[src/rtl/fetch_pkg.sv]
// rtl/fetch_pkg.sv - mux select encodings, state enum and widths shared by the fetch sequencer
package fetch_pkg;

    localparam logic [1:0] PC_Z4   = 2'd0;
    localparam logic [1:0] PC_INC  = 2'd1;
    localparam logic [1:0] PC_HOLD = 2'd2;
    localparam logic [1:0] PC_BR   = 2'd3;

    localparam logic [1:0] IR_MEM  = 2'd0;
    localparam logic [1:0] IR_NOP  = 2'd1;
    localparam logic [1:0] IR_HOLD = 2'd2;

    localparam logic PC2_LOAD = 1'b0;
    localparam logic PC2_HOLD = 1'b1;

    localparam int FCNT_W = 4;

    typedef enum logic [1:0] {
        FS_IDLE  = 2'd0,
        FS_RUN   = 2'd1,
        FS_FLUSH = 2'd2,
        FS_HALT  = 2'd3
    } fetch_state_e;

endpackage

[src/rtl/sat_counter.sv]
// rtl/sat_counter.sv - W-bit incrementer that sticks at all-ones, cleared only by reset
module sat_counter #(
    parameter int W = 32
) (
    input  logic         clk,
    input  logic         rst_n,
    input  logic         i_inc,
    output logic [W-1:0] o_count
);

    logic [W-1:0] r_count;

    always_ff @(posedge clk or negedge rst_n) begin
        if (!rst_n) begin
            r_count <= '0;
        end else if (i_inc && (r_count != '1)) begin
            r_count <= r_count + W'(1);
        end
    end

    assign o_count = r_count;

endmodule

[src/rtl/fetch_sequencer.sv]
// rtl/fetch_sequencer.sv - fetch-stage mux select sequencer (IDLE/RUN/FLUSH/HALT)
// Optional stall/bubble performance counters are built when FETCH_PERF_CNT_EN is defined.
module fetch_sequencer
    import fetch_pkg::*;
#(
    parameter int FLUSH_CYCLES = 2,
    parameter int CNT_W        = 32
) (
    input  logic             clk,
    input  logic             rst_n,
    input  logic             start,
    input  logic             halt,
    input  logic             branch_taken,
    input  logic             jump,
    input  logic             stall,
    output logic [1:0]       pc_sel,
    output logic [1:0]       ir_sel,
    output logic             pc2_sel,
    output logic             bubble,
    output logic [1:0]       state_o
`ifdef FETCH_PERF_CNT_EN
    ,
    output logic [CNT_W-1:0] stall_count,
    output logic [CNT_W-1:0] bubble_count
`endif
);

    localparam logic [FCNT_W-1:0] FCNT_RELOAD = FCNT_W'(FLUSH_CYCLES - 1);

    fetch_state_e      r_state;
    fetch_state_e      w_state_next;
    fetch_state_e      w_redirect_state;
    logic [FCNT_W-1:0] r_fcnt;
    logic [FCNT_W-1:0] w_fcnt_next;
    logic              w_redirect;
    logic [1:0]        w_redirect_pc;

    // Branch outranks jump when both arrive together; the jump is simply dropped.
    assign w_redirect       = branch_taken | jump;
    assign w_redirect_pc    = branch_taken ? PC_BR : PC_Z4;
    assign w_redirect_state = (FLUSH_CYCLES == 1) ? FS_RUN : FS_FLUSH;

    always_ff @(posedge clk or negedge rst_n) begin
        if (!rst_n) begin
            r_state <= FS_IDLE;
            r_fcnt  <= '0;
        end else begin
            r_state <= w_state_next;
            r_fcnt  <= w_fcnt_next;
        end
    end

    always_comb begin
        w_state_next = r_state;
        w_fcnt_next  = r_fcnt;
        pc_sel       = PC_HOLD;
        ir_sel       = IR_NOP;
        pc2_sel      = PC2_HOLD;

        case (r_state)
            FS_IDLE: begin
                if (start) begin
                    w_state_next = FS_RUN;
                end
            end
            FS_HALT: begin
                if (!halt && start) begin
                    w_state_next = FS_RUN;
                end
            end
            FS_RUN: begin
                if (halt) begin
                    w_state_next = FS_HALT;
                end else if (w_redirect) begin
                    pc_sel       = w_redirect_pc;
                    w_state_next = w_redirect_state;
                    w_fcnt_next  = FCNT_RELOAD;
                end else if (stall) begin
                    ir_sel = IR_HOLD;
                end else begin
                    pc_sel  = PC_INC;
                    ir_sel  = IR_MEM;
                    pc2_sel = PC2_LOAD;
                end
            end
            FS_FLUSH: begin
                if (halt) begin
                    w_state_next = FS_HALT;
                    w_fcnt_next  = '0;
                end else if (w_redirect) begin
                    pc_sel       = w_redirect_pc;
                    w_state_next = w_redirect_state;
                    w_fcnt_next  = FCNT_RELOAD;
                end else if (!stall) begin
                    // PC advances while IR2 keeps receiving NOPs until the debt is paid.
                    pc_sel  = PC_INC;
                    pc2_sel = PC2_LOAD;
                    if (r_fcnt <= FCNT_W'(1)) begin
                        w_state_next = FS_RUN;
                        w_fcnt_next  = '0;
                    end else begin
                        w_fcnt_next = r_fcnt - FCNT_W'(1);
                    end
                end
            end
            default: begin
                w_state_next = FS_IDLE;
                w_fcnt_next  = '0;
            end
        endcase
    end

    assign bubble  = (ir_sel == IR_NOP);
    assign state_o = r_state;

`ifdef FETCH_PERF_CNT_EN
    logic w_active;

    assign w_active = (r_state == FS_RUN) || (r_state == FS_FLUSH);

    sat_counter #(.W(CNT_W)) u_stall_cnt (
        .clk     (clk),
        .rst_n   (rst_n),
        .i_inc   (w_active && (pc_sel == PC_HOLD)),
        .o_count (stall_count)
    );

    sat_counter #(.W(CNT_W)) u_bubble_cnt (
        .clk     (clk),
        .rst_n   (rst_n),
        .i_inc   (w_active && bubble),
        .o_count (bubble_count)
    );
`else
    if (CNT_W > 0) begin : g_no_perf_cnt
    end
`endif

endmodule

[config.mk]
export PLATFORM = ihp-sg13g2
export DESIGN_NAME = fetch_sequencer
export DESIGN_NICKNAME = d
export VERILOG_FILES = /design/src/rtl/fetch_pkg.sv /design/src/rtl/sat_counter.sv /design/src/rtl/fetch_sequencer.sv
export SDC_FILE = /design/constraint.sdc
export NUM_CORES = 1
export LEC_CHECK = 0
export BUFFER_PORTS_ARGS = -buffer_cell sg13g2_buf_2
export CORE_AREA = 18 18 81 84
export CTS_CLUSTER_DIAMETER = 100
export DETAILED_ROUTE_END_ITERATION = 6
export DIE_AREA = 0 0 99 102
export PLACE_DENSITY_LB_ADDON = 0.05
export SYNTH_ARGS = -nofsm -noshare
export SYNTH_HDL_FRONTEND = slang
export SYNTH_HIERARCHICAL = 1
export SYNTH_SLANG_ARGS = --single-unit
[constraint.sdc]
create_clock -name clk -period 0.8 [get_ports clk]
set_clock_uncertainty 0.05 [all_clocks]
set_input_delay 0.16 -clock clk [delete_from_list [all_inputs] [get_ports clk]]
set_output_delay 0.16 -clock clk [all_outputs]
set_load 0.01 [all_outputs]
=== Yosys cells after proc, flatten, opt, wreduce, memory -nomap -nowiden ===
Cells that the tools add are included.

* Output and inout bits: 8
* Logic and storage cells: 52
* Input bits: 7
* Register bits after elaboration: 6

* Reduce and logical (&&, ||, !) cells: 7
* Muxes and demuxes: 29
* Magnitude comparators: 1
* Add/sub/neg operators: 1
* Bitwise logic cells: 1
* Equality and inequality tests: 11

{| class="wikitable"
|+ Operators by type and width
! kind !! count
|-
| $mux W2 || 17
|-
| $mux W4 || 6
|-
| $ne A2 B2 Y1 const B || 4
|-
| $ne A4 B4 Y1 const B || 2
|-
| $pmux W2 S4 || 1
|-
| $pmux W4 S2 || 1
|-
| $reduce_and A5 Y1 || 1
|-
| $eq A2 B1 Y1 const B || 2
|-
| $eq A2 B2 Y1 const B || 2
|-
| $le A4 B1 Y1 const B || 1
|-
| $mux W1 || 4
|-
| $reduce_and A4 Y1 || 1
|-
| $sub A4 B1 Y4 const B || 1
|-
| $ne A3 B3 Y1 const B || 1
|-
| $logic_not A2 Y1 || 1
|-
| $reduce_bool A2 Y1 || 1
|-
| $reduce_or A2 Y1 || 1
|-
| $logic_and A1 B1 Y1 || 1
|-
| $logic_not A1 Y1 || 1
|-
| $or A1 B1 Y1 || 1
|}

=== Depth between registers and ports, before layout ===
Gate-level depths: netlist (run 1).

* Depth in word-level cells: 6
* Mapped depth: 5
* Gate-level depth less buffers: 4

=== Worst setup path before layout (run 1) ===
No wires, ideal clock.

* Path type: reg-to-output
* Start point: register r_state[0] (netlist: state_o[0])
* End point: output pc2_sel
* Slack: -0.109 ns
* Data arrival time: 0.699 ns
* Data required time: 0.590 ns
* Cell stages (with the launch flop): 5
* Buffers on the path: 0
* Cell sequence: dfrbpq_1 -> nand2b_2 -> and2_1 -> nor3_1 -> nand2_1

* Cells in the longest elaborated chain, start to end: 3
* Elaborated cells on any way between the ends: 4
* Those cells by class: 2 x eq/ne; 1 x mux; 1 x reduce/logical

{| class="wikitable"
|+ Ends and longest elaborated chain
! element !! RTL line !! source
|-
| start, declared || fetch_sequencer.sv:30 || <nowiki>fetch_state_e r_state;</nowiki>
|-
| start signal, assigned || fetch_sequencer.sv:48 || <nowiki>r_state <= w_state_next;</nowiki>
|-
| $eq A2 B2 Y1 / $eq A2 B1 Y1 (equally long branches) || fetch_sequencer.sv:60 || <nowiki>case (r_state)</nowiki>
|-
| $reduce_or A2 Y1 (no source line) * || n/a ||
|-
| $mux W1 * || n/a ||
|-
| end, declared || fetch_sequencer.sv:18 || <nowiki>output logic pc2_sel,</nowiki>
|}

Every way passes the cells marked *; elsewhere a longest branch is shown, timed or not.

=== Worst setup path in the final report (run 1) ===
* Start point: register r_state[0] (netlist: state_o[0])
* End point: output pc_sel[1]

* Cells in the longest elaborated chain, start to end: 3
* Elaborated cells on any way between the ends: 4
* Those cells by class: 2 x eq/ne; 1 x mux; 1 x reduce/logical

{| class="wikitable"
|+ Ends and longest elaborated chain
! element !! RTL line !! source
|-
| $eq A2 B2 Y1 / $eq A2 B1 Y1 (equally long branches) || fetch_sequencer.sv:60 ||
|-
| $reduce_or A2 Y1 (no source line) * || n/a ||
|-
| $mux W2 * || n/a ||
|-
| end, declared || fetch_sequencer.sv:16 || <nowiki>output logic [1:0] pc_sel,</nowiki>
|}

Marked as above.

==> flow_metrics.py, run 1 <==
metrics = {
    "sta": {
        "drv_fanout": 0,
        "fin_setup_tns_ps": -1500,
        "setup_slack_ps": -216,
        "post-route-min-period_ps": 1020,
        "finalMaxSlewViolations": 0,
        "slew-limit-headroom_pct": 95.2,
        "hold_violations": 0,
        "tightest_slew_ps": 121,
        "setup_viol": 10,
        "max_clock_freq_ghz": 0.984,
        "rsz0062_at_grt": "yes",
        "timing.final.crit_share_pct": 127,
    },
    "pwr": {
        "ir_worst_vdd_mv": 2.73,
        "powerDensity_nw_per_um2": 759,
        "p_leak_nw": 178,
    },
    "floorplanning": {
        "rows": 17,
        "die_w_um": 99,
        "nWellTaps": 0,
        "ios": 15,
        "core_um2": 4010,
        "die-area_um2": 10100,
        "die_y_um": 102,
        "start_util_pct": 20.4,
    },
    "worst_setup_path": {
        "rr_worst_depth": 6,
        "critPathMaxFanout": 3,
        "reg2reg_slack_ps": -120,
        "rr_startpoint": "state_o[0]",
        "worstSetupPathType": "flip-flop to output pin",
        "end_kind": "output pin",
        "critPathArrivalTime_ps": 810,
        "crit_required_ps": 590,
        "start_kind": "flip-flop",
        "r2r-end": "r_fcnt[0]",
        "startpoint": "state_o[0]",
    },
    "layout": {
        "area_delta_synth_final_pct": 44.7,
        "final_core_util_pct": 29.5,
        "final_common_cell": "buf_1",
        "antenna_cells": 0,
        "drive_above_1_share_pct": 35.6,
        "mostFrequentLayoutCells": "22 x buf_1, 18 x buf_2, 7 x nor2_1",
        "fin_nets": 109,
    },
    "placement": {
        "place_congestion": 0.477,
        "io_buffers": 14,
        "dp_hpwl_mm": 1.64,
    },
    "synthesis": {
        "ys_seq_area_share_pct": 36.0,
        "synth-compound-area-share_pct": 14.9,
        "synthCells": 61,
        "yosys.cell_types.count": 23,
        "yosysTopAreaCell": "dfrbpq_1",
        "syn_avg_cell_area_um2": 13.4,
        "synth_top_area_share_pct": 36.0,
        "synth_seq_cells": 6,
        "synth_area_leaders": "dfrbpq_1 36%, nor2_1 7.1%, and2_1 5.6%",
        "synth_comb_area_leader": "simple AND/OR/NAND/NOR gates",
        "syn_nets": 68,
        "synthXorXnorAreaFrac_pct": 0,
        "netlist_area_um2": 816,
        "yosys.area_share.simple_pct": 42.7,
        "synth.area.mux_share_pct": 0,
        "synth_warnings": 3,
    },
    "run": {
        "drv_cap": 0,
    },
    "detailed_routing": {
        "drtAntennaViolNets": 0,
        "wl_per_cell_um": 19.2,
        "wl_mm": 1.94,
        "drtPass1Iterations": 4,
        "vias": 507,
        "detail_route.vias_per_cell": 5.02,
        "drt_first_iter_violations": 13,
        "drc_errors": 0,
    },
    "global_route": {
        "antenna_found_initial": 0,
        "grt_pass1_wl_mm": 3.08,
        "overflow": 0,
        "grt_util_metal2_pct": 6.72,
        "grt-busiest-layer": "Metal2",
        "grt_max_degree": 7,
        "use_metal4_pct": 0,
        "grt_util_all_layers_pct": 2.85,
        "grt_pass1_vias": 535,
        "metal3_usage_pct": 4.83,
    },
    "status": {
        "violations": "negative setup slack",
        "outcome": "finished, violations left",
    },
    "clocking": {
        "clkSlewWorstSetupHoldPaths_ps": 40,
        "cts_made_buffers": 3,
        "cts_tree": "done",
        "cts_buffer_depth": 2,
        "clock_latency_ps": 150,
        "cts-root-buf": "buf_2",
        "cts_max_level": 1,
        "cts_sinks": 6,
    },
    "min_path": {
        "hp-class": "input pin to async pin",
    },
}
==> how the worst max path moves through the flow <==
stage          cells past startpoint   endpoint  slack (ps)
2_1_floorplan                      4  ir_sel[0]         -60
3_3_place_gp                       5  ir_sel[1]        -110
3_5_place_dp                       5  ir_sel[1]        -120
4_1_cts                            5  pc_sel[1]        -230
5_1_grt                            5  pc_sel[1]        -290
6_report                           5  pc_sel[1]        -220
==> where the power goes <==
| part | switching, mW | total (mW) | internal, mW |
|---|---|---|---|
| clock network | 0.0726 | 0.160 | 0.0877 |
| registers | 0.0164 | 0.469 | 0.452 |
| logic | 0.135 | 0.267 | 0.132 |
| total | 0.224 | 0.896 | 0.672 |
==> cell type report <==
| class | instances | area, um2 |
|---|---|---|
| clock buffer | 4 | 34.5 |
| timing repair buffer | 38 | 318 |
| multi-input combinational | 49 | 510 |
| inverter | 4 | 21.8 |
| fill | 294 | 2830 |
| sequential | 6 | 298 |
==> cell families (layout without fill, tap and decap cells) <==
family | Yosys count | count (layout)
compound gates | 12 | 12
buf+inv | 6 | 46
flops | 6 | 6
simple gates | 37 | 37
==> sequential cells by signal, indices dropped and copies added, names as in the netlist <==
register	flops
r_fcnt	4
state_o	2
==> cells in the mapped netlist, drive strengths merged <==
cell type / count
nor2: 9
nand2: 3
or4: 1
a221oi: 1
and2: 5
a22oi: 2
o21ai: 5
a21oi: 3
buf: 2
nor3: 6
inv: 4
dfrbpq: 6
or2: 4
nand2b: 2
a21o: 1
nor2b: 2
or3: 2
nand3: 3
==> metrics by stage <==
stage	setup slack, ps	total power, mW	area (um2)	std cells	hold WS [ps]
after floorplan	-58.0	0.612	858	61	207
after global placement	-106	0.728	1110	95	307
after detailed placement	-124	0.722	1110	95	298
after CTS	-234	0.892	1160	100	198
after global routing	-291	0.952	1180	101	190
final	-216	0.896	1180	101	195
==> metal layers <==
metal / routed length (um) / share of wire (%)
Metal2: 990 / 51
Metal3: 941 / 49
Metal4: 3 / 0.15
Metal5: 0 / 0
==> worst max-delay path, cell delays in order, from the launching register on <==
cell and delay (ps):
dfrbpq_2 200, nand2b_2 110, and2_2 100, nor3_2 90
o21ai_1 60, buf_2 90
==> repair_timing <==
action	4_1_cts	5_1_grt
pin swaps	3	6
setup endpoints to repair	11	12
setup buffers	2	1
resized for setup	5	2
hold buffers	0	0
Power figures use the tool's default switching activity.
==> run 2: changes to the inputs <==
--- a/config.mk
+++ b/config.mk
@@ -10,8 +10,10 @@
 export CTS_CLUSTER_DIAMETER = 100
 export DETAILED_ROUTE_END_ITERATION = 6
 export DIE_AREA = 0 0 99 102
+export HOLD_SLACK_MARGIN = 0.06
 export PLACE_DENSITY_LB_ADDON = 0.05
 export SYNTH_ARGS = -nofsm -noshare
 export SYNTH_HDL_FRONTEND = slang
 export SYNTH_HIERARCHICAL = 1
 export SYNTH_SLANG_ARGS = --single-unit
+export TNS_END_PERCENT = 1
==> run 2 against run 1 <==
- via count is 2.8% lower
- largest power group unchanged
- clock-buffer cell count unchanged
- non-clock buffer count shrank 2
- the flow still finishes with violations (negative setup slack)
- largest cell class unchanged
- worst setup slack got worse by 4.5 ps
- critical path depth unchanged
- die area did not move
- fmax fell by 0.44%
- cell area shrank 2.5%
==> flow_metrics.py, run 2 (same netlist as run 1, synthesis figures left out) <==
metrics = {
    "status": {
        "outcome": "finished, violations left",
        "violations": "negative setup slack",
    },
    "worst_setup_path": {
        "rr_startpoint": "state_o[1]",
        "reg2reg_slack_ps": -120,
        "start_kind": "flip-flop",
        "r2r-end": "r_fcnt[0]",
        "critPathCapture": "pc_sel[1]",
        "critPathMaxFanout": 3,
        "end_kind": "output pin",
        "startpoint": "state_o[1]",
        "critPathArrivalTime_ps": 810,
        "rr_worst_depth": 5,
        "critical_path.slowest_cell": "dfrbpq_2",
        "crit_required_ps": 590,
        "slowest_delay_ps": 190,
        "path_cells": "nand2b_2, and2_2, nor3_2, o21ai_1, buf_2",
        "worstSetupPathType": "flip-flop to output pin",
    },
    "sta": {
        "finalMaxSlewViolations": 0,
        "slew-limit-headroom_pct": 94.3,
        "hold_violations": 0,
        "max_clock_freq_ghz": 0.979,
        "timing.final.crit_share_pct": 128,
        "rsz0062_at_grt": "yes",
        "drv_fanout": 0,
        "hold_slack_ps": 197,
        "post-route-min-period_ps": 1020,
        "fin_setup_tns_ps": -1480,
        "setup_slack_ps": -221,
        "tightest_slew_ps": 144,
        "setup_viol": 11,
    },
    "detailed_routing": {
        "drt_first_iter_violations": 14,
        "vias": 493,
        "wl_metal2_mm": 1.05,
        "drtPass1Iterations": 4,
        "wl_metal4_um": 0,
        "drc_errors": 0,
        "wl_per_cell_um": 19.4,
        "drtAntennaViolNets": 0,
        "dr_wl_metal3_um": 866,
        "detail_route.vias_per_cell": 4.98,
        "wl_mm": 1.92,
    },
    "pwr": {
        "power_uw": 882,
        "powerDensity_nw_per_um2": 765,
        "p_leak_nw": 179,
        "ir_worst_vdd_mv": 3.65,
    },
    "clocking": {
        "cts-root-buf": "buf_2",
        "clkSlewWorstSetupHoldPaths_ps": 40,
        "clock_latency_ps": 140,
        "cts_max_level": 1,
        "cts_hold_buf": 0,
        "cts_buffer_depth": 2,
        "cts_tree": "done",
        "cts_sinks": 6,
        "cts_made_buffers": 3,
    },
    "layout": {
        "drive_above_1_share_pct": 34.3,
        "final_common_cell": "buf_1",
        "top_register": "r_fcnt",
        "fillers": 295,
        "fin_nets": 107,
        "largest_register_ffs": 4,
        "antenna_cells": 0,
        "area_delta_synth_final_pct": 41.1,
        "final_core_util_pct": 28.7,
        "mostFrequentLayoutCells": "21 x buf_1, 18 x buf_2, 7 x nor2_1",
    },
    "global_route": {
        "grt_pass1_vias": 592,
        "grt_pass1_wl_mm": 3.38,
        "grt_util_all_layers_pct": 3.04,
        "grt_max_degree": 7,
        "overflow": 0,
        "antenna_found_initial": 0,
    },
    "min_path": {
        "hp-class": "input pin to async pin",
    },
    "floorplanning": {
        "die_y_um": 102,
        "rows": 17,
        "die-area_um2": 10100,
        "start_util_pct": 20.4,
        "core_um2": 4010,
        "die_w_um": 99,
        "ios": 15,
        "nWellTaps": 0,
    },
    "run": {
        "drv_cap": 0,
    },
    "placement": {
        "place_congestion": 0.469,
        "io_buffers": 14,
        "dp_hpwl_mm": 1.64,
    },
}
[run 2: worst min path at each step]
stage / cells after the start / endpoint / startpoint
3_3_place_gp: 3 / r_fcnt[3] / r_fcnt[3]
4_1_cts: 1 / r_fcnt[3] / rst_n
3_5_place_dp: 3 / r_fcnt[3] / r_fcnt[3]
6_report: 1 / r_fcnt[3] / rst_n
2_1_floorplan: 0 / r_fcnt[0] / rst_n
5_1_grt: 1 / r_fcnt[3] / rst_n
[run 2: power by group]
part | internal [mW] | switching (mW)
combinational | 0.129 | 0.130
clock | 0.0876 | 0.0686
sequential | 0.452 | 0.0144
[run 2: area by class of cell]
class                           count  area (um2)  area share (%)
Timing Repair Buffer               36         296            25.7
Clock buffer                        4        34.5            2.99
Multi-Input combinational cell     49         503            43.6
Sequential cell                     6         298            25.8
Inverter                            4        21.8            1.89
[run 2: metal layers]
| metal | GRT usage (%) | vias to the layer above | part of all wire [%] |
|---|---|---|---|
| Metal5 | 0 | - | 0 |
| Metal4 | 0 | 0 | 0 |
| Metal3 | 5.17 | 0 | 45 |
| Metal2 | 7.15 | 206 | 55 |
| Metal1 | - | 287 | - |
[run 2: metrics by stage]
| step | area [um2] | worst slack [ps] | instances |
|---|---|---|---|
| floorplan | 856 | -58.0 | 61 |
| global placement | 1090 | -104 | 94 |
| detailed placement | 1090 | -123 | 94 |
| CTS | 1140 | -237 | 99 |
| global route | 1150 | -317 | 99 |
| finish | 1150 | -221 | 99 |
[run 2: timing repair]
item                       CTS  global route
setup endpoints to repair   11            14
resized for setup            2             4
pin swaps                    3             1
setup buffers                1             0
[run 2: worst max-delay path: cells and delay by family (launching register included)]
kind,cells,cell delay (ps)
buf+inv,1,90
simple gates,3,330
flops,1,190
compound gates,1,60
==> run 3: changes to the inputs <==
==> constraint.sdc (replaced) <==
create_clock -name clk -period 1.1 [get_ports clk]
set_clock_uncertainty 0.05 [all_clocks]
set_input_delay 0.22 -clock clk [delete_from_list [all_inputs] [get_ports clk]]
set_output_delay 0.22 -clock clk [all_outputs]
set_load 0.01 [all_outputs]
==> run 3 against run 2 <==
- the flow now finishes without violations
- first-iteration DRC count rose to 2.6 times the previous value
- clock power down 38%
- hold slack better by 52 ps
- cell area is 13% lower
- cell count shrank 17%
- critical path type unchanged
- critical endpoint unchanged
- largest cell class unchanged
- largest power group unchanged
==> flow_metrics.py, run 3 (same netlist as run 1, synthesis figures left out) <==
metrics = {
    "detailed_routing": {
        "wl_per_cell_um": 22.6,
        "vias": 462,
        "detail_route.vias_per_cell": 5.63,
        "drtPass1Iterations": 4,
        "wl_mm": 1.85,
        "drtAntennaViolNets": 0,
        "drt_first_iter_violations": 37,
        "drc_errors": 0,
    },
    "layout": {
        "mostFrequentLayoutCells": "18 x buf_2, 7 x nor2_1, 5 x o21ai_1, 5 x buf_1",
        "largest_register_ffs": 4,
        "area_delta_synth_final_pct": 22.7,
        "top_register": "r_fcnt",
        "multi_input_area_um2": 483,
        "drive_above_1_share_pct": 35.4,
        "final_common_cell": "buf_2",
        "antenna_cells": 0,
        "seq_area_um2": 298,
        "final_area_um2": 1000,
        "fillers": 300,
        "fin_nets": 91,
    },
    "sta": {
        "hold_violations": 0,
        "rsz0062_at_grt": "yes",
        "finalMaxSlewViolations": 0,
        "drv_fanout": 0,
        "post-route-min-period_ps": 1050,
        "setup_viol": 0,
        "setup_slack_ps": 49.6,
        "max_clock_freq_ghz": 0.952,
        "slew-limit-headroom_pct": 93.9,
        "tightest_slew_ps": 153,
        "timing.final.crit_share_pct": 95.5,
    },
    "floorplanning": {
        "nWellTaps": 0,
        "rows": 17,
        "start_util_pct": 20.4,
        "core_um2": 4010,
        "die_y_um": 102,
        "die_w_um": 99,
        "die-area_um2": 10100,
        "ios": 15,
    },
    "placement": {
        "dpl_cell_area_um2": 956,
        "dp_slack_ps": 53.4,
        "io_buffers": 14,
        "place_congestion": 0.472,
        "dp_hpwl_mm": 1.57,
    },
    "global_route": {
        "grt_max_degree": 8,
        "grt_pass1_vias": 519,
        "grt_util_all_layers_pct": 2.99,
        "overflow": 0,
        "antenna_found_initial": 0,
        "grt_pass1_wl_mm": 3.30,
    },
    "worst_setup_path": {
        "reg2reg_slack_ps": 170,
        "worstSetupPathType": "flip-flop to output pin",
        "rr_startpoint": "state_o[1]",
        "critPathMaxFanout": 3,
        "critical_path.slowest_cell": "dfrbpq_2",
        "critPathCapture": "pc_sel[1]",
        "slowest_delay_ps": 190,
        "critPathArrivalTime_ps": 780,
        "start_kind": "flip-flop",
        "r2r-end": "r_fcnt[0]",
        "rr_worst_depth": 5,
        "end_kind": "output pin",
        "startpoint": "state_o[0]",
        "crit_required_ps": 830,
        "path_cells": "nand2b_2, and2_2, nor3_2, o21ai_1, buf_2",
    },
    "clocking": {
        "cts_tree": "done",
        "clkSlewWorstSetupHoldPaths_ps": 40,
        "cts_sinks": 6,
        "cts-root-buf": "buf_2",
        "cts_max_level": 1,
        "clock_latency_ps": 140,
        "cts_made_buffers": 3,
        "cts_hold_buf": 0,
        "cts_buffer_depth": 2,
    },
    "pwr": {
        "power_uw": 601,
        "pwr-share-seq_pct": 57.5,
        "p_leak_nw": 188,
        "powerDensity_nw_per_um2": 600,
        "p_int_uw": 456,
        "power_frac_comb_pct": 26.4,
        "ir_worst_vdd_mv": 2.60,
        "power_switching_uw": 145,
        "swShare_pct": 24.1,
        "clkPwrFrac_pct": 16.1,
    },
    "min_path": {
        "hp-class": "flip-flop to flip-flop",
        "min_from": "r_fcnt[3]",
    },
    "status": {
        "outcome": "finished clean",
    },
    "run": {
        "drv_cap": 0,
    },
}
run 3: cell types whose count changed in the layout (fill, tap and decap cells not counted):
cell | before | now
nand2b_1 | 0 | 1
nor3_2 | 3 | 2
buf_1 | 21 | 5
nand2b_2 | 2 | 1
nor3_1 | 3 | 4
nand2_1 | 1 | 3
buf_4 | 1 | 0
nand2_2 | 2 | 0
run 3: power by group through the flow:
stage | Sequential [mW] | Clock, mW | Combinational [mW]
floorplan | 0.349 | 0 | 0.0863
CTS | 0.344 | 0.100 | 0.156
global route | 0.349 | 0.111 | 0.181
global placement | 0.348 | 0 | 0.158
finish | 0.345 | 0.0970 | 0.158
detailed placement | 0.346 | 0 | 0.154
run 3: layout make-up:
| class | instances | area share (%) |
|---|---|---|
| Clock buffer | 3 | 2.72 |
| Sequential cell | 6 | 29.7 |
| Timing Repair Buffer | 20 | 17.2 |
| Multi-Input combinational cell | 49 | 48.2 |
| Inverter | 4 | 2.17 |
run 3: what timing repair did:
| item | 4_1_cts | 5_1_grt |
|---|---|---|
| endpoints found under the setup margin | 2 | 4 |
| pin swaps | 0 | 2 |
| setup buffers | 0 | 0 |
| gates resized for setup | 1 | 5 |
run 3: how the worst min path moves through the flow:
stage / endpoint / slack [ps] / depth (start not counted)
finish: r_fcnt[3] / 250 / 2
floorplan: r_fcnt[3] / 220 / 2
detailed placement: r_fcnt[3] / 240 / 2
global placement: r_fcnt[3] / 260 / 2
CTS: r_fcnt[3] / 250 / 2
global route: state_o[1] / 260 / 1
run 3: metal layers:
layer,up-vias,wire [um],GRT usage (%)
Metal1,254,-,-
Metal2,208,1140,8.09
Metal3,0,709,4.27
Metal4,0,0,0
Metal5,-,0,0
run 3: critical path: cells and delay by family, from the launching register on:
family,cells,cell delay [ps]
AOI/OAI and AO/OA,1,70
and+or+nand+nor,3,280
DFF,1,190
buffers and inverters,1,90
run 3: through the flow:
| stage | cells | setup TNS, ps | hold slack, ps | util [%] |
|---|---|---|---|---|
| 6_report | 82 | 0 | 249 | 25.0 |
| 5_1_grt | 82 | -49.4 | 263 | 25.0 |
| 4_1_cts | 82 | 0 | 254 | 24.7 |
| 3_5_place_dp | 79 | 0 | 244 | 23.8 |
| 3_3_place_gp | 79 | 0 | 255 | 23.8 |
| 2_1_floorplan | 61 | 0 | 220 | - |
